[src/rtl/rv32i_pkg.sv]
// Shared RV32I constants and the fetch-buffer entry type.
package rv32i_pkg;

    localparam int unsigned      XLEN             = 32;
    localparam logic [XLEN-1:0] NOP_INSN         = 32'h0000_0013;
    localparam logic [XLEN-1:0] RESET_PC_DEFAULT = 32'h0000_0000;

    typedef struct packed {
        logic [XLEN-1:0] pc;
        logic [XLEN-1:0] instr;
    } fetch_entry_t;

endpackage

[src/rtl/fetch_fifo.sv]
// Synchronous fetch buffer; clear has priority over push/pop.
module fetch_fifo #(
    parameter int unsigned DEPTH = 4,
    parameter int unsigned WIDTH = 64
) (
    input  logic                     clk_i,
    input  logic                     rst_ni,
    input  logic                     clear_i,
    input  logic                     push_i,
    input  logic [WIDTH-1:0]         push_data_i,
    input  logic                     pop_i,
    output logic [WIDTH-1:0]         pop_data_o,
    output logic                     full_o,
    output logic                     empty_o,
    output logic [$clog2(DEPTH):0]   count_o
);

    localparam int unsigned AW = $clog2(DEPTH);

    logic [WIDTH-1:0] r_mem [DEPTH];
    logic [AW-1:0]    r_wptr;
    logic [AW-1:0]    r_rptr;
    logic [AW:0]      r_count;
    logic             w_push;
    logic             w_pop;

    assign w_push     = push_i & ~clear_i;
    assign w_pop      = pop_i & ~clear_i & ~empty_o;
    assign full_o     = (r_count == (AW+1)'(DEPTH));
    assign empty_o    = (r_count == '0);
    assign count_o    = r_count;
    assign pop_data_o = r_mem[r_rptr];

    always_ff @(posedge clk_i or negedge rst_ni) begin
        if (!rst_ni) begin
            r_wptr  <= '0;
            r_rptr  <= '0;
            r_count <= '0;
        end else if (clear_i) begin
            r_wptr  <= '0;
            r_rptr  <= '0;
            r_count <= '0;
        end else begin
            if (w_push) r_wptr <= r_wptr + AW'(1);
            if (w_pop)  r_rptr <= r_rptr + AW'(1);
            unique case ({w_push, w_pop})
                2'b10:   r_count <= r_count + (AW+1)'(1);
                2'b01:   r_count <= r_count - (AW+1)'(1);
                default: r_count <= r_count;
            endcase
        end
    end

    always_ff @(posedge clk_i) begin
        if (w_push) r_mem[r_wptr] <= push_data_i;
    end

endmodule

[src/rtl/if_stage.sv]
// RV32I instruction-fetch stage: credit-limited in-order fetch, response
// buffering, redirect flush with drop counting, and the IF/ID register.
module if_stage
    import rv32i_pkg::*;
#(
    parameter logic [XLEN-1:0] RESET_PC   = RESET_PC_DEFAULT,
    parameter int unsigned     FIFO_DEPTH = 4
) (
    input  logic             clk_i,
    input  logic             rst_ni,
    input  logic             stall_i,
    input  logic             redirect_i,
    input  logic [XLEN-1:0]  redirect_pc_i,
    output logic             imem_req_o,
    output logic [XLEN-1:0]  imem_addr_o,
    input  logic             imem_gnt_i,
    input  logic             imem_rvalid_i,
    input  logic [XLEN-1:0]  imem_rdata_i,
    output logic [XLEN-1:0]  instruction_o,
    output logic [XLEN-1:0]  pc_address_o,
    output logic             if_valid_o
);

    localparam int unsigned  CW      = $clog2(FIFO_DEPTH) + 1;
    localparam logic [CW:0]  DEPTH_L = (CW+1)'(FIFO_DEPTH);

    logic [XLEN-1:0] r_fetch_pc;
    logic [XLEN-1:0] r_resp_pc;
    logic [CW-1:0]   r_outstanding;
    logic [CW-1:0]   r_drop_cnt;
    logic [XLEN-1:0] r_instr;
    logic [XLEN-1:0] r_pc;
    logic            r_valid;

    logic [CW-1:0]   w_fifo_count;
    logic [CW-1:0]   w_outstanding_nxt;
    logic [CW:0]     w_inflight;
    logic [XLEN-1:0] w_target;
    logic            w_grant;
    logic            w_push;
    logic            w_pop;
    logic            w_fifo_full;
    logic            w_fifo_empty;
    fetch_entry_t    w_push_entry;
    fetch_entry_t    w_head;

    // Credits cover both buffered and in-flight words, so the FIFO cannot overflow.
    assign w_inflight  = {1'b0, r_outstanding} + {1'b0, w_fifo_count};
    assign imem_req_o  = rst_ni & (w_inflight < DEPTH_L) & ~redirect_i;
    assign imem_addr_o = r_fetch_pc;
    assign w_grant     = imem_req_o & imem_gnt_i;
    assign w_target    = redirect_pc_i & ~XLEN'(3);

    assign w_push       = imem_rvalid_i & ~redirect_i & (r_drop_cnt == '0);
    assign w_pop        = ~redirect_i & ~stall_i & ~w_fifo_empty;
    assign w_push_entry = '{pc: r_resp_pc, instr: imem_rdata_i};

    always_comb begin
        w_outstanding_nxt = r_outstanding;
        unique case ({w_grant, imem_rvalid_i})
            2'b10:   w_outstanding_nxt = r_outstanding + CW'(1);
            2'b01:   w_outstanding_nxt = r_outstanding - CW'(1);
            default: w_outstanding_nxt = r_outstanding;
        endcase
    end

    always_ff @(posedge clk_i or negedge rst_ni) begin
        if (!rst_ni) begin
            r_fetch_pc    <= RESET_PC;
            r_resp_pc     <= RESET_PC;
            r_outstanding <= '0;
            r_drop_cnt    <= '0;
        end else begin
            r_outstanding <= w_outstanding_nxt;
            if (redirect_i) begin
                // Everything still in flight after this edge belongs to the old path.
                r_fetch_pc <= w_target;
                r_resp_pc  <= w_target;
                r_drop_cnt <= w_outstanding_nxt;
            end else begin
                if (w_grant) r_fetch_pc <= r_fetch_pc + XLEN'(4);
                if (imem_rvalid_i) begin
                    if (r_drop_cnt != '0) r_drop_cnt <= r_drop_cnt - CW'(1);
                    else                  r_resp_pc  <= r_resp_pc + XLEN'(4);
                end
            end
        end
    end

    always_ff @(posedge clk_i or negedge rst_ni) begin
        if (!rst_ni) begin
            r_valid <= 1'b0;
            r_instr <= NOP_INSN;
            r_pc    <= '0;
        end else if (redirect_i) begin
            r_valid <= 1'b0;
            r_instr <= NOP_INSN;
            r_pc    <= '0;
        end else if (!stall_i) begin
            if (!w_fifo_empty) begin
                r_valid <= 1'b1;
                r_instr <= w_head.instr;
                r_pc    <= w_head.pc;
            end else begin
                r_valid <= 1'b0;
                r_instr <= NOP_INSN;
            end
        end
    end

    fetch_fifo #(
        .DEPTH (FIFO_DEPTH),
        .WIDTH (2*XLEN)
    ) u_fetch_fifo (
        .clk_i       (clk_i),
        .rst_ni      (rst_ni),
        .clear_i     (redirect_i),
        .push_i      (w_push),
        .push_data_i (w_push_entry),
        .pop_i       (w_pop),
        .pop_data_o  (w_head),
        .full_o      (w_fifo_full),
        .empty_o     (w_fifo_empty),
        .count_o     (w_fifo_count)
    );

    assign instruction_o = r_instr;
    assign pc_address_o  = r_pc;
    assign if_valid_o    = r_valid;

    a_no_overflow: assert property (@(posedge clk_i) disable iff (!rst_ni)
        !(w_push && w_fifo_full));

endmodule

[config.mk]
export PLATFORM = asap7
export DESIGN_NAME = if_stage
export DESIGN_NICKNAME = d
export VERILOG_FILES = /design/src/rtl/rv32i_pkg.sv /design/src/rtl/fetch_fifo.sv /design/src/rtl/if_stage.sv
export SDC_FILE = /design/constraint.sdc
export NUM_CORES = 1
export LEC_CHECK = 0
export BUFFER_PORTS_ARGS = -buffer_cell BUFx2_ASAP7_75t_R
export CAP_MARGIN = 25
export CORE_MARGIN = 1
export CORE_UTILIZATION = 50
export CORNER = TC
export DETAILED_ROUTE_END_ITERATION = 7
export HOLD_SLACK_MARGIN = 15.0
export PLACE_DENSITY_LB_ADDON = 0.2
export SETUP_SLACK_MARGIN = 2.0
export SLEW_MARGIN = 40
export SYNTH_ARGS = -nofsm -noshare
export SYNTH_HDL_FRONTEND = slang
export SYNTH_SLANG_ARGS = --single-unit
[constraint.sdc]
# times in ps, capacitances in fF
create_clock -name clk_i -period 780 [get_ports clk_i]
set_clock_uncertainty 5 [all_clocks]
set_input_delay 39 -clock clk_i [delete_from_list [all_inputs] [get_ports clk_i]]
set_output_delay 39 -clock clk_i [all_outputs]
set_load 0.5 [all_outputs]
[asap7_excerpts/config.mk]
# Excerpt of asap7/config.mk
# The design's config.mk overrides what is set with ?=.
export DONT_USE_CELLS          = *x1p*_ASAP7* *xp*_ASAP7*
export DONT_USE_CELLS          += SDF* ICG*
export MIN_ROUTING_LAYER       ?= M2
export MIN_CLK_ROUTING_LAYER   ?= M4
export MAX_ROUTING_LAYER       ?= M7
[asap7_excerpts/tech.lef]
# Excerpt of asap7/lef/asap7_tech_1x_201209.lef
LAYER M1
  TYPE ROUTING ;
  DIRECTION VERTICAL ;
  PITCH 0.036 ;
  WIDTH 0.018 ;
END M1
LAYER M2
  TYPE ROUTING ;
  DIRECTION HORIZONTAL ;
  WIDTH 0.018 ;
  PITCH 0.045 0.036 ;
END M2
LAYER M3
  TYPE ROUTING ;
  DIRECTION VERTICAL ;
  PITCH 0.036 ;
  WIDTH 0.018 ;
END M3
LAYER M4
  TYPE ROUTING ;
  DIRECTION HORIZONTAL ;
  PITCH 0.048 ;
  WIDTH 0.024 ;
END M4
LAYER M5
  TYPE ROUTING ;
  DIRECTION VERTICAL ;
  PITCH 0.048 ;
  WIDTH 0.024 ;
END M5
LAYER M6
  TYPE ROUTING ;
  DIRECTION HORIZONTAL ;
  PITCH 0.064 ;
  WIDTH 0.032 ;
END M6
LAYER M7
  TYPE ROUTING ;
  DIRECTION VERTICAL ;
  PITCH 0.064 ;
  WIDTH 0.032 ;
  TYPE ROUTING ;
  DIRECTION VERTICAL ;
END M7
# Excerpt of asap7/lef/asap7sc7p5t_28_R_1x_220121a.lef
SITE asap7sc7p5t
  CLASS CORE ;
  SIZE 0.054 BY 0.270 ;
END asap7sc7p5t
[asap7_excerpts/setRC.tcl]
# Excerpt of asap7/setRC.tcl
# kohm/um and fF/um, for estimates until the routed wires are extracted.
set_layer_rc -layer M2 -resistance 4.62311E-02 -capacitance 1.84542E-01
set_layer_rc -layer M3 -resistance 3.63251E-02 -capacitance 1.53955E-01
set_layer_rc -layer M4 -resistance 2.03083E-02 -capacitance 1.89434E-01
set_layer_rc -layer M5 -resistance 1.93005E-02 -capacitance 1.71593E-01
set_layer_rc -layer M6 -resistance 1.18619E-02 -capacitance 1.76146E-01
set_layer_rc -layer M7 -resistance 1.25311E-02 -capacitance 1.47030E-01
set_wire_rc -signal -resistance 3.23151E-02 -capacitance 1.73323E-01
set_wire_rc -clock -resistance 5.13971E-02 -capacitance 1.44549E-01
[asap7_excerpts/cells.lib]
/* An excerpt, not the whole library; the values are those that the flow read. It holds, for a
   selection of cell families, the type with the most total area after synthesis of the first run.
   Some cells of the worst setup path after synthesis of the first run are included. Delay tables
   are given for some arcs of that path. Where several tables fit an arc's edges, the slowest sets
   its delay; tables that set no delay on this path are left out. Units and nominal conditions, the
   same in each file, are given once. Everything else is left out. */
/* asap7/lib/NLDM/asap7sc7p5t_AO_RVT_TT_nldm_211120.lib.gz */
library (asap7sc7p5t_AO_RVT_TT_nldm_211120) {
  delay_model : table_lookup;
  capacitive_load_unit (1,ff);
  leakage_power_unit : "1pW";
  time_unit : "1ps";
  voltage_unit : "1V";
  nom_temperature : 25;
  nom_voltage : 0.7;
  operating_conditions (PVT_0P7V_25C) {
    process : 1;
    temperature : 25;
    voltage : 0.7;
  }
  cell (AO21x1_ASAP7_75t_R) {
    area : 0.08748;
    leakage_power () {
      value : 121.333;
    }
    pin (Y) {
      direction : output;
      function : "(A1 * A2) + (B)";
      max_capacitance : 46.08;
    }
    pin (A1) {
      direction : input;
      capacitance : 0.556025;
    }
    pin (A2) {
      direction : input;
      capacitance : 0.57002;
    }
    pin (B) {
      direction : input;
      capacitance : 0.570737;
    }
  }
}
/* asap7/lib/NLDM/asap7sc7p5t_INVBUF_RVT_TT_nldm_220122.lib.gz */
library (asap7sc7p5t_INVBUF_RVT_TT_nldm_211120) {
  lu_table_template (delay_template_7x7_x1) {
    variable_1 : input_net_transition;
    variable_2 : total_output_net_capacitance;
  }
  cell (BUFx2_ASAP7_75t_R) {
    area : 0.0729;
    leakage_power () {
      value : 136.426;
    }
    pin (Y) {
      direction : output;
      function : "A";
      max_capacitance : 92.16;
    }
    pin (A) {
      direction : input;
      capacitance : 0.534279;
    }
  }
  cell (INVx1_ASAP7_75t_R) {
    area : 0.04374;
    pin (Y) {
      direction : output;
      function : "!A";
      max_capacitance : 46.08;
      timing () {
        related_pin : "A";
        timing_sense : negative_unate;
        timing_type : combinational;
        cell_fall (delay_template_7x7_x1) {
          index_1 ("5, 10, 20, 40, 80, 160, 320");
          index_2 ("0.72, 1.44, 2.88, 5.76, 11.52, 23.04, 46.08");
          values ( \
            "6.00518, 8.39622, 13.0781, 22.4237, 41.1426, 78.379, 153.031", \
            "7.71302, 10.1596, 14.8368, 24.1492, 42.761, 80.0613, 154.617", \
            "10.1061, 13.3743, 18.4017, 27.697, 46.399, 83.5346, 158.105", \
            "13.269, 17.8226, 24.5832, 35.049, 53.655, 90.7296, 165.181", \
            "17.3575, 23.7179, 33.1966, 47.1425, 68.0362, 105.158, 179.514", \
            "22.5185, 31.2389, 44.3655, 63.7283, 92.1292, 134.491, 208.906", \
            "28.6074, 40.4989, 58.5851, 85.3283, 124.678, 182.428, 267.697" \
          );
        }
      }
    }
    pin (A) {
      direction : input;
      capacitance : 0.619928;
    }
  }
}
/* asap7/lib/NLDM/asap7sc7p5t_SEQ_RVT_TT_nldm_220123.lib */
library (asap7sc7p5t_SEQ_RVT_TT_nldm_220123) {
  lu_table_template (delay_template_7x7) {
    variable_1 : input_net_transition;
    variable_2 : total_output_net_capacitance;
  }
  cell (DFFASRHQNx1_ASAP7_75t_R) {
    area : 0.37908;
    pin (QN) {
      direction : output;
      function : "IQN";
      max_capacitance : 46.08;
      timing () {
        related_pin : "CLK";
        timing_sense : non_unate;
        timing_type : rising_edge;
        cell_rise (delay_template_7x7) {
          index_1 ("5, 10, 20, 40, 80, 160, 320");
          index_2 ("0.72, 1.44, 2.88, 5.76, 11.52, 23.04, 46.08");
          values ( \
            "51.286, 56.4726, 65.0016, 79.1087, 103.387, 149.391, 240.437", \
            "53.0107, 58.1956, 66.7304, 80.8384, 105.117, 151.12, 242.151", \
            "56.3661, 61.5683, 70.0939, 84.197, 108.496, 154.343, 245.679", \
            "61.9452, 67.1315, 75.668, 89.7751, 114.05, 160.054, 251.087", \
            "69.8395, 75.034, 83.5705, 97.6775, 121.97, 167.944, 259.157", \
            "80.5917, 85.7686, 94.3048, 108.414, 132.658, 178.637, 269.669", \
            "94.6007, 99.7828, 108.309, 122.414, 146.703, 192.672, 283.54" \
          );
        }
      }
    }
    pin (CLK) {
      direction : input;
      capacitance : 0.462899;
    }
    pin (D) {
      direction : input;
      capacitance : 0.561679;
    }
    pin (RESETN) {
      direction : input;
      capacitance : 0.73979;
    }
    pin (SETN) {
      direction : input;
      capacitance : 1.07945;
    }
    ff (IQN,IQNN) {
      clear : "!SETN";
      clocked_on : "CLK";
      next_state : "!D";
      preset : "!RESETN";
    }
  }
  cell (DFFHQNx1_ASAP7_75t_R) {
    area : 0.2916;
    leakage_power () {
      value : 229.737;
    }
    pin (QN) {
      direction : output;
      function : "IQN";
      max_capacitance : 46.08;
    }
    pin (CLK) {
      direction : input;
      capacitance : 0.474736;
    }
    pin (D) {
      direction : input;
      capacitance : 0.558822;
    }
    ff (IQN,IQNN) {
      clocked_on : "CLK";
      next_state : "!D";
    }
  }
}
/* asap7/lib/NLDM/asap7sc7p5t_SIMPLE_RVT_TT_nldm_211120.lib.gz */
library (asap7sc7p5t_SIMPLE_RVT_TT_nldm_211120) {
  lu_table_template (delay_template_7x7_x1) {
    variable_1 : input_net_transition;
    variable_2 : total_output_net_capacitance;
  }
  cell (AND2x2_ASAP7_75t_R) {
    area : 0.08748;
    leakage_power () {
      value : 149.786;
    }
    pin (Y) {
      direction : output;
      function : "(A * B)";
      max_capacitance : 92.16;
    }
    pin (A) {
      direction : input;
      capacitance : 0.483326;
    }
    pin (B) {
      direction : input;
      capacitance : 0.526322;
    }
  }
  cell (FAx1_ASAP7_75t_R) {
    area : 0.20412;
    pin (CON) {
      direction : output;
      function : "(!A * !B) + (!A * !CI) + (!B * !CI)";
      max_capacitance : 46.08;
      timing () {
        related_pin : "CI";
        timing_sense : negative_unate;
        timing_type : combinational;
        when : "(!A * B)";
        cell_rise (delay_template_7x7_x1) {
          index_1 ("5, 10, 20, 40, 80, 160, 320");
          index_2 ("0.72, 1.44, 2.88, 5.76, 11.52, 23.04, 46.08");
          values ( \
            "18.5292, 24.3588, 35.7799, 58.4032, 103.493, 193.529, 373.62", \
            "20.0723, 25.8776, 37.3081, 60.1437, 105.255, 195.299, 375.353", \
            "23.0903, 28.9828, 40.3977, 63.193, 108.287, 198.24, 378.392", \
            "29.4827, 35.5839, 47.0042, 69.6555, 114.823, 204.723, 384.704", \
            "38.4409, 46.6601, 60.2238, 83.0802, 127.573, 217.715, 398.184", \
            "50.8361, 61.5532, 79.7082, 108.747, 155.583, 244.996, 424.536", \
            "67.4513, 81.5754, 105.874, 144.815, 205.82, 300.854, 479.231" \
          );
        }
      }
    }
    pin (SN) {
      direction : output;
      function : "(A * B * !CI) + (A * !B * CI) + (!A * B * CI) + (!A * !B * !CI)";
      max_capacitance : 46.08;
    }
    pin (A) {
      direction : input;
      capacitance : 1.82696;
    }
    pin (B) {
      direction : input;
      capacitance : 1.99671;
    }
    pin (CI) {
      direction : input;
      capacitance : 1.49446;
    }
  }
  cell (NAND2x1_ASAP7_75t_R) {
    area : 0.08748;
    leakage_power () {
      value : 91.2355;
    }
    pin (Y) {
      direction : output;
      function : "(!A) + (!B)";
      max_capacitance : 46.08;
    }
    pin (A) {
      direction : input;
      capacitance : 0.990183;
    }
    pin (B) {
      direction : input;
      capacitance : 0.990331;
    }
  }
}
# --- After elaboration in Yosys (flattened, before gate mapping) ---
# Memories as Yosys holds them, arrays and structs flattened.
# Index checks and enable logic that the tools add are counted.
op_classes:
  n_addsub: 10
  order_cmp: 1
  n_eq_ne: 7
  n_mux: 26
  bitwise: 13
  n_reduce_logical: 12
ops:
  columns: ["operator", "count"]
  rows:
  - ["two-way mux 32 bit", 11]
  - ["adder 32 x 3 -> 32 bit (second input constant)", 2]
  - ["two-way mux 3 bit", 4]
  - ["one-hot mux 3 bit (2 select lines)", 2]
  - ["AND 1 bit", 10]
  - ["nonzero test 2 bit", 5]
  - ["subtractor 3 x 1 -> 3 bit (second input constant)", 3]
  - ["two-way mux 2 bit", 4]
  - ["adder 3 x 1 -> 3 bit (second input constant)", 2]
  - ["zero test 3 bit", 2]
  - ["AND reduction 2 bit", 3]
  - ["nonzero test 3 bit", 2]
  - ["two-way mux 1 bit", 5]
  - ["adder 2 x 1 -> 2 bit (second input constant)", 2]
  - ["adder 3 x 3 -> 4 bit", 1]
  - ["equality test 2 x 1 -> 1 bit (second input constant)", 2]
  - ["equality test 2 bit (second input constant)", 2]
  - ["< comparator 4 x 3 -> 1 bit (second input constant)", 1]
  - ["inequality test 2 bit (second input constant)", 2]
  - ["NOT 1 bit", 3]
  - ["inequality test 2 x 1 -> 1 bit (second input constant)", 1]
word_totals:
  register_bits: 142
  ramBits: 256
  output_inout_bits: 98
  word_cells: 80
  mem_count: 1
mem_list:
  columns: ["memory", "words", "width", "rd", "rd_clocked_by_memory_dff", "write_ports", "line", "rtl"]
  rows:
  - ["u_fetch_fifo.r_mem", 4, 64, 1, 0, 1, "fetch_fifo.sv:20", "logic [WIDTH-1:0] r_mem [DEPTH];"]

# --- Logic depth before layout (Yosys ltp) ---
# Gate-level depths: netlist of the first run.
depth:
  word_depth: 8
  ltp_mapped: 12

# --- Cells and area by module ---
# Synthesis of the first run repeated with hierarchy kept, for this count alone.
unflattened:
  cells_unflattened: 2096
  area_unflattened_um2: 282.269
modules_own_cells:
  columns: ["mod", "instances", "cells_per_inst", "area_each_um2", "seq_area_each_um2"]
  rows:
  - ["fetch_fifo", 1, 1366, 178.678, 77.303]
  - ["if_stage", 1, 730, 103.591, 49.659]

# --- Worst setup path after synthesis of the first run ---
# No wires, ideal clock.
synth_path:
  path_kind: "register to register"
  from: "register r_drop_cnt[0]"
  to: "register u_fetch_fifo.r_count[2], in the netlist u_fetch_fifo.count_o[2]"
  setup_time_ps: 26.3
  t_arrival_ps: 338.5
  t_required_ps: 748.7
  setup_slack_ps: 410.3
  stages_incl_launch_ff: 12
  path_buffers: 2
  synth_period_minus_slack_ps: 369.7
  cell_sequence: "DFFASRHQNx1 > AND3x1 > NAND2x1 > BUFx2 > BUFx2 > AND2x2 > FAx1 > INVx1 > AND2x2 > AO21x1 > AO21x1 > AOI21x1"
synth_between:
  elab_chain_cells: 6
synth_lines:
  columns: ["item", "line", "rtl"]
  rows:
  - ["start, declared", "if_stage.sv:30", "logic [CW-1:0] r_drop_cnt;"]
  - ["start signal, assigned", "if_stage.sv:79", "r_drop_cnt <= w_outstanding_nxt;"]
  - ["start signal, assigned", "if_stage.sv:83", "if (r_drop_cnt != '0) r_drop_cnt <= r_drop_cnt - CW'(1);"]
  - ["zero test 3 bit *", "if_stage.sv:54", "assign w_push = imem_rvalid_i & ~redirect_i & (r_drop_cnt == '0);"]
  - ["AND 1 bit *", "if_stage.sv:54", null]
  - ["AND 1 bit *", "fetch_fifo.sv:27", "assign w_push = push_i & ~clear_i;"]
  - ["equality test 2 x 1 -> 1 bit / equality test 2 bit (equally long branches)", "fetch_fifo.sv:46", "unique case ({w_push, w_pop})"]
  - ["one-hot mux 3 bit (2 select lines)", "fetch_fifo.sv:46", null]
  - ["two-way mux 3 bit", "fetch_fifo.sv:39", "end else if (clear_i) begin"]
  - ["end signal, assigned", "fetch_fifo.sv:47", "2'b10: r_count <= r_count + (AW+1)'(1);"]
  - ["end signal, assigned", "fetch_fifo.sv:48", "2'b01: r_count <= r_count - (AW+1)'(1);"]
  - ["end signal, assigned", "fetch_fifo.sv:49", "default: r_count <= r_count;"]
  - ["end, declared", "fetch_fifo.sv:23", "logic [AW:0] r_count;"]
# Mark *: on every way between the ends. The rest lies on a longest branch, timed or not.
# A chain may end at the register's enable or synchronous reset.

# --- Final worst setup path of the first run ---
layout_path:
  from: "register r_drop_cnt[0]"
  to: "memory u_fetch_fifo.r_mem[0][6]"
layout_between:
  elab_chain_cells: 5
layout_lines:
  columns: ["item", "line", "rtl"]
  rows:
  - ["zero test 3 bit", "if_stage.sv:54", null]
  - ["AND 1 bit", "if_stage.sv:54", null]
  - ["AND 1 bit", "fetch_fifo.sv:27", null]
  - ["two-way mux 1 bit", "fetch_fifo.sv:55", "if (w_push) r_mem[r_wptr] <= push_data_i;"]
  - ["two-way mux 1 bit (not written as such)", "fetch_fifo.sv:55", null]
  - ["end, declared", "fetch_fifo.sv:20", null]
# Every way passes these cells.

# --- Use of the excerpt's cells after synthesis of the first run ---
synth_cell_usage:
  columns: ["lib_cell", "count", "total_area_um2"]
  rows:
  - ["DFFHQNx1", 248, 72.317]
  - ["DFFASRHQNx1", 136, 51.555]
  - ["AO21x1", 279, 24.407]
  - ["AND2x2", 149, 13.035]
  - ["BUFx2", 153, 11.154]
  - ["NAND2x1", 119, 10.410]
  - ["INVx1", 185, 8.092]
  - ["FAx1", 2, 0.408]
  - ["other types (35)", 700, 75.699]
  - ["all cells", 1971, 267.076]

# --- Slew, load and delay along the worst setup path after synthesis of the first run ---
# No wires, ideal clock.
synth_path_start:
  path_kind: "register to register"
  launch_clock_arrival_ps: 0.0
synth_path_arcs:
  columns: ["lib_cell", "pins", "edges", "in_slew_ps", "fanout", "load_fF", "cell_delay_ps"]
  rows:
  - ["DFFASRHQNx1", "CLK->QN", "rise->rise", 0.0, 5, 3.80, 67.8]
  - ["AND3x1", "A->Y", "rise->rise", 47.0, 3, 2.15, 39.1]
  - ["NAND2x1", "B->Y", "rise->fall", 25.5, 4, 2.20, 16.9]
  - ["BUFx2", "A->Y", "fall->fall", 21.1, 10, 5.44, 31.8]
  - ["BUFx2", "A->Y", "fall->fall", 22.7, 10, 6.57, 34.3]
  - ["AND2x2", "B->Y", "fall->fall", 26.4, 1, 1.49, 26.6]
  - ["FAx1", "CI->CON", "fall->rise", 10.4, 3, 1.77, 28.6]
  - ["INVx1", "A->Y", "rise->fall", 51.4, 2, 1.06, 16.8]
  - ["AND2x2", "A->Y", "fall->fall", 18.7, 1, 0.57, 23.1]
  - ["AO21x1", "B->Y", "fall->fall", 7.5, 1, 0.57, 20.8]
  - ["AO21x1", "A2->Y", "fall->fall", 9.6, 1, 0.96, 21.2]
  - ["AOI21x1", "A2->Y", "fall->rise", 12.0, 1, 0.56, 11.5]
synth_path_end:
  t_arrival_ps: 338.5
  t_required_ps: 748.7
  setup_slack_ps: 410.3

==> results.sh, run 1 <==
export IMPL_die_y_um=25.1
export IMPL_dr_wl_m3_um=2880
export IMPL_wl_m2_um=2280
export IMPL_tns_ps=0
export IMPL_hold_class="in -> reg"
export IMPL_clock_tree_buffer_depth=3
export IMPL_ys_types=43
export IMPL_nNetsFinal=2519
export IMPL_gp_congestion=0.540
export IMPL_setup_ws_ps=345
export IMPL_cpMaxStageDelayCell="AND4x1"
export IMPL_overflow=0
export IMPL_final_cell_mix="BUFx2 (441), AO21x1 (279), DFFHQNx1 (248), INVx1 (183), AND2x2 (149)"
export IMPL_antenna_cells=0
export IMPL_worst_ep_arrival_time_ps=516
export IMPL_p_comb_share_pct=26.3
export IMPL_start_util_pct=50.5
export IMPL_cpPeakStageDelay_ps=81
export IMPL_power_switching_share_pct=29.3
export IMPL_netlist_instances=1971
export IMPL_fp_coreArea_sq_um=529
export IMPL_postPlaceCellArea_sq_um=281
export IMPL_place_ws_ps=369
export IMPL_crit_buf_inv=2
export IMPL_final_layout_size_suffix_gt1_share_pct=36.2
export IMPL_ys_warn_count=1
export IMPL_vias_per_cell=7.40
export IMPL_setup_viol=0
export IMPL_hold_viol_final=0
export IMPL_num_vias=19500
export IMPL_fin_hold_ws_ps=18.8
export IMPL_route_m4_wl_um=573
export IMPL_cp_max_fo=90
export IMPL_fill_cells=2736
export IMPL_cts_repair_resized=0
export IMPL_grt_usage_pct=11.0
export IMPL_p_leak_uw=0.283
export IMPL_synth_seq_cells=384
export IMPL_worstMarginPinSlew_ps=220
export IMPL_cts_inserted_buffers=22
export IMPL_grt_pass1_vias=18100
export IMPL_cp_top_family="simple AND/OR/NAND/NOR gates"
export IMPL_wl_per_cell_um=2.22
export IMPL_hpwl_um=3460
export IMPL_clkPwrFrac_pct=25.2
export IMPL_fin_crit_sh_pct=55.7
export IMPL_final_cell_area_sq_um=313
export IMPL_status="complete, no violations"
export IMPL_dieArea_sq_um=631
export IMPL_p_per_area_nw_per_um2=5370
export IMPL_grt_max_degree=192
export IMPL_rsz0062_at_grt="false"
export IMPL_internal_power_uw=1190
export IMPL_p_total_uw=1680
export IMPL_row_count=85
export IMPL_grt_pass1_wl_um=9240
export IMPL_cts_tree="done"
export IMPL_clock_fmax_mhz=2300
export IMPL_port_buffers=161
export IMPL_htree_levels=1
export IMPL_postRouteWirelength_um=5860
export IMPL_syn_area_sq_um=267
export IMPL_worstSetupPathType="reg -> reg"
export IMPL_maxSlewViolCount=0
export IMPL_cp_cell_sequence="AND4x1, AND2x2, AND3x1, BUFx6f, NOR2x1, AO21x1, BUFx2"
export IMPL_cts_reportedPaths_clkPinSlew_ps=18
export IMPL_area_growth_pct=17.2
export IMPL_cts_root_buf="BUFx8"
export IMPL_crit_path_end_kind="register"
export IMPL_synth_avg_cell_area_sq_um=0.136
export IMPL_p_switching_uw=492
export IMPL_drc=0
export IMPL_cp_required_ps=861
export IMPL_ys_seq_area_share_pct=46.4
export IMPL_postCtsHoldBufs=277
export IMPL_ios=168
export IMPL_ir_drop_mv=2.28
export IMPL_layout_cells_most_common="BUFx2"
export IMPL_slew_headroom_pct=31.1
export IMPL_seqPwrFrac_pct=48.6
export IMPL_cts_setup_buffers=0
export IMPL_ant_nets=0
export IMPL_synth_async_reset_ratio_pct=35.4
export IMPL_ys_flop_type="DFFHQNx1"
export IMPL_first_pass_iters=6
export IMPL_fin_crit_ps=435
export IMPL_cts_sink_count=384
export IMPL_drtIter0Drc=386
export IMPL_maxCapViolations=0
export IMPL_worstSkewPairLatency_ps=96
export IMPL_fp_dieW_um=25.1
export IMPL_start_kind="register"
[sequential cells by signal, indices dropped and copies added (netlist names), 3 cells and up]
register / count
imem_addr_o: 30
r_outstanding: 3
u_fetch_fifo.r_mem: 248
instruction_o: 32
pc_address_o: 30
u_fetch_fifo.count_o: 3
r_resp_pc: 30
r_drop_cnt: 3
[worst min-delay path: cells and delay by family]
family,cells,cell delay [ps]
buffers and inverters,4,73
AO/OA/AOI/OAI,1,21
[cell families (layout without fill, tap and decap cells)]
family          count (synthesis)  in the layout  synth area share (%)
compound gates                610            610                  23.7
flops                         384            384                  46.4
other cells                     2            140                0.0328
buf+inv                       347            701                  7.63
xor+xnor                       33             33                  2.00
fa+ha+maj                       2              2                 0.153
simple gates                  593            593                  20.1
[cell type report]
cell class	instances	area, sq um	area share (%)
clock buffers	34	8.12	2.59
clock inverters	6	0.729	0.233
inverters	186	8.25	2.64
repair buffers	475	38.3	12.2
multi-input cells	1238	123	39.2
flip-flops and latches	384	124	39.6
well taps	170	4.96	1.58
tie cells	140	6.12	1.96
[routing by layer]
metal,vias up,GRT usage (%),part of all wire (%)
M4,136,2.06,9.8
M7,-,0,0
M5,0,1.70,2.0
M2,10800,27.1,39
M1,7407,-,-
M3,1182,22.7,49
M6,0,0,0
[power by group through the flow]
stage	registers, uW	clock network [uW]	logic (uW)
after floorplan	819	0	342
after global placement	832	0	386
after detailed placement	834	0	393
after CTS	817	427	436
after global routing	823	443	466
final	817	424	442
[Yosys cell counts (all sizes together), types with 34 or more instances]
cell       number  share of area (%)
INV           186                3.1
DFFHQN        248                 27
AND3           46                1.5
OR2            70                2.3
AO21          280                9.2
OR4            34                1.3
AOI21          82                3.6
NAND2         119                3.9
AO32           36                1.6
OA211          68                3.0
NOR2          106                3.5
BUF           161                4.6
OA21           48                1.8
AND2          150                4.9
OAI21          68                3.0
DFFASRHQN     136                 19
[metrics by stage]
stage                     utilization (%)  std cells
after global routing                 59.2       2633
after global placement               52.9       2298
final                                59.2       2633
after floorplan                         -       2109
after detailed placement             53.2       2306
after CTS                            58.7       2623
[worst paths after layout]
check / startpoint / depth (start not counted) / end / slack (ps)
worst min-delay path: imem_rdata_i[5] / 5 / u_fetch_fifo.r_mem[0][5] / 19
worst max-delay path: r_drop_cnt[0] / 7 / u_fetch_fifo.r_mem[0][6] / 345
worst min register to register: u_fetch_fifo.r_mem[1][61] / 1 / u_fetch_fifo.r_mem[1][61] / 46
min in group asynchronous: rst_ni / 6 / instruction_o[19] / 23
worst max register to register: r_drop_cnt[0] / 7 / u_fetch_fifo.r_mem[0][6] / 345
max in group asynchronous: rst_ni / 8 / imem_addr_o[17] / 611
No activity file was read; power rests on OpenSTA's default activity.
==> inputs of run 2 (changes only) <==
Clock period 780 ps to 440 ps, I/O delays scaled along.
==> results.sh, run 2 (synthesis results as in run 1) <==
export IMPL_status="complete, no violations"
export IMPL_power_switching_share_pct=29.4
export IMPL_gp_congestion=0.552
export IMPL_hold_viol_final=0
export IMPL_crit_path_start="r_resp_pc[5]"
export IMPL_clock_tree_buffer_depth=3
export IMPL_cts_reportedPaths_clkPinSlew_ps=17
export IMPL_nNetsFinal=2607
export IMPL_cp_required_ps=506
export IMPL_fin_crit_sh_pct=90.5
export IMPL_worst_ep_arrival_time_ps=464
export IMPL_cts_sink_count=384
export IMPL_tns_ps=0
export IMPL_largest_reg_flops=248
export IMPL_dieArea_sq_um=631
export IMPL_port_buffers=161
export IMPL_fin_crit_ps=398
export IMPL_num_vias=19900
export IMPL_clock_fmax_mhz=2510
export IMPL_cts_root_buf="BUFx8"
export IMPL_worstSetupPathType="reg -> reg"
export IMPL_cp_cell_sequence="OR3x1, OR5x1, OR4x1, XOR2x2, AO21x1, BUFx2"
export IMPL_grt_pass1_wl_um=9340
export IMPL_area_growth_pct=19.8
export IMPL_maxSlewViolCount=0
export IMPL_p_switching_uw=888
export IMPL_layout_cells_most_common="BUFx2"
export IMPL_overflow=0
export IMPL_hold_end="u_fetch_fifo.r_mem[1][18]"
export IMPL_first_pass_iters=4
export IMPL_crit_path_end_kind="register"
export IMPL_fin_hold_ws_ps=18.9
export IMPL_antenna_cells=0
export IMPL_final_cell_mix="BUFx2 (518), AO21x1 (279), DFFHQNx1 (248), INVx1 (182), AND2x2 (149)"
export IMPL_setup_viol=0
export IMPL_cts_tree="done"
export IMPL_worstSkewPairLatency_ps=94
export IMPL_ant_nets=0
export IMPL_final_layout_size_suffix_gt1_share_pct=38.4
export IMPL_cpPeakStageDelay_ps=98
export IMPL_r2r_start="r_resp_pc[5]"
export IMPL_hold_class="in -> reg"
export IMPL_postRouteWirelength_um=5970
export IMPL_row_count=85
export IMPL_cts_inserted_buffers=22
export IMPL_grt_usage_pct=11.1
export IMPL_ir_drop_mv=3.96
export IMPL_fp_dieW_um=25.1
export IMPL_ios=168
export IMPL_cpMaxStageDelayCell="OR5x1"
export IMPL_hold_depth=6
export IMPL_internal_power_uw=2130
export IMPL_hpwl_um=3490
export IMPL_p_leak_uw=0.291
export IMPL_drc=0
export IMPL_vias_per_cell=7.31
export IMPL_grt_max_degree=192
export IMPL_worstMarginPinSlew_ps=183
export IMPL_htree_levels=1
export IMPL_grt_pass1_vias=18100
export IMPL_timing_rr_end="r_resp_pc[23]"
export IMPL_slew_headroom_pct=42.8
export IMPL_wl_per_cell_um=2.19
export IMPL_p_per_area_nw_per_um2=9420
export IMPL_seqPwrFrac_pct=47.9
export IMPL_reg2reg_slack_ps=42
export IMPL_start_util_pct=50.5
export IMPL_clkPwrFrac_pct=25.6
export IMPL_fp_coreArea_sq_um=529
export IMPL_crit_buf_inv=1
export IMPL_cts_setup_buffers=0
export IMPL_rsz0062_at_grt="false"
export IMPL_cp_top_family="simple AND/OR/NAND/NOR gates"
export IMPL_cp_max_fo=18
export IMPL_start_kind="register"
export IMPL_r2r_cells=6
export IMPL_p_comb_share_pct=26.5
export IMPL_holdCritStartpoint="imem_rdata_i[18]"
export IMPL_die_y_um=25.1
export IMPL_maxCapViolations=0
export IMPL_drtIter0Drc=426
export IMPL_regMostFlops="u_fetch_fifo.r_mem"
-- run 2: worst register-to-register path: stages, from the launching register on --
cell         delay [ps]
DFFASRHQNx1          81
OR3x1                46
OR5x1                98
OR4x1                71
XOR2x2               40
AO21x1               18
BUFx2                18
-- run 2: cell type report --
cell class,instances,area (sq um)
Tap cell,170,4.96
Multi-Input combinational cell,1238,123
Tie cell,140,6.12
Fill cell,2695,209
Clock buffer,32,8.18
Clock inverter,8,1.17
Sequential cell,384,124
Timing Repair Buffer,563,44.8
Inverter,186,8.25
-- run 2: how the worst max path moves through the flow --
stage / end / slack [ps] / cells after the start
3_5_place_dp: r_outstanding[2] / 66 / 7
6_report: r_resp_pc[23] / 42 / 6
4_1_cts: r_resp_pc[23] / 48 / 6
2_1_floorplan: u_fetch_fifo.count_o[2] / 70 / 11
3_3_place_gp: r_outstanding[2] / 69 / 7
5_1_grt: r_resp_pc[23] / 34 / 6
-- run 2: layer usage --
| layer | global-route usage (%) | part of all wire (%) | up-vias | wire length [um] |
|---|---|---|---|---|
| M7 | 0 | 0 | - | 0 |
| M6 | 0 | 0 | 0 | 0 |
| M5 | 1.88 | 2.2 | 0 | 131 |
| M4 | 1.90 | 10 | 137 | 594 |
| M3 | 22.8 | 48 | 1189 | 2890 |
| M2 | 27.4 | 39 | 11000 | 2360 |
| M1 | - | - | 7584 | - |
-- run 2: through the flow --
stage	setup slack (ps)	power (uW)	cells	area, sq um	utilization [%]
3_5_place_dp	66.2	2180	2318	282	53.3
5_1_grt	34.4	3110	2721	320	60.5
6_report	41.9	3020	2721	320	60.5
3_3_place_gp	69.3	2170	2318	282	53.3
4_1_cts	47.5	3010	2710	317	59.9
2_1_floorplan	70.3	2060	2109	273	-
-- run 2: what timing repair did --
action / 4_1_cts / 5_1_grt
gates resized for setup: 0 / 0
endpoints found under the hold margin: 352 / 6
hold buffers: 352 / 3
-- run 2: power by group through the flow --
| stage | registers (uW) | logic, uW | clock network, uW |
|---|---|---|---|
| after global placement | 1470 | 694 | 0 |
| after CTS | 1450 | 785 | 778 |
| after floorplan | 1450 | 606 | 0 |
| after global routing | 1460 | 843 | 807 |
| final | 1450 | 798 | 773 |
| after detailed placement | 1480 | 701 | 0 |
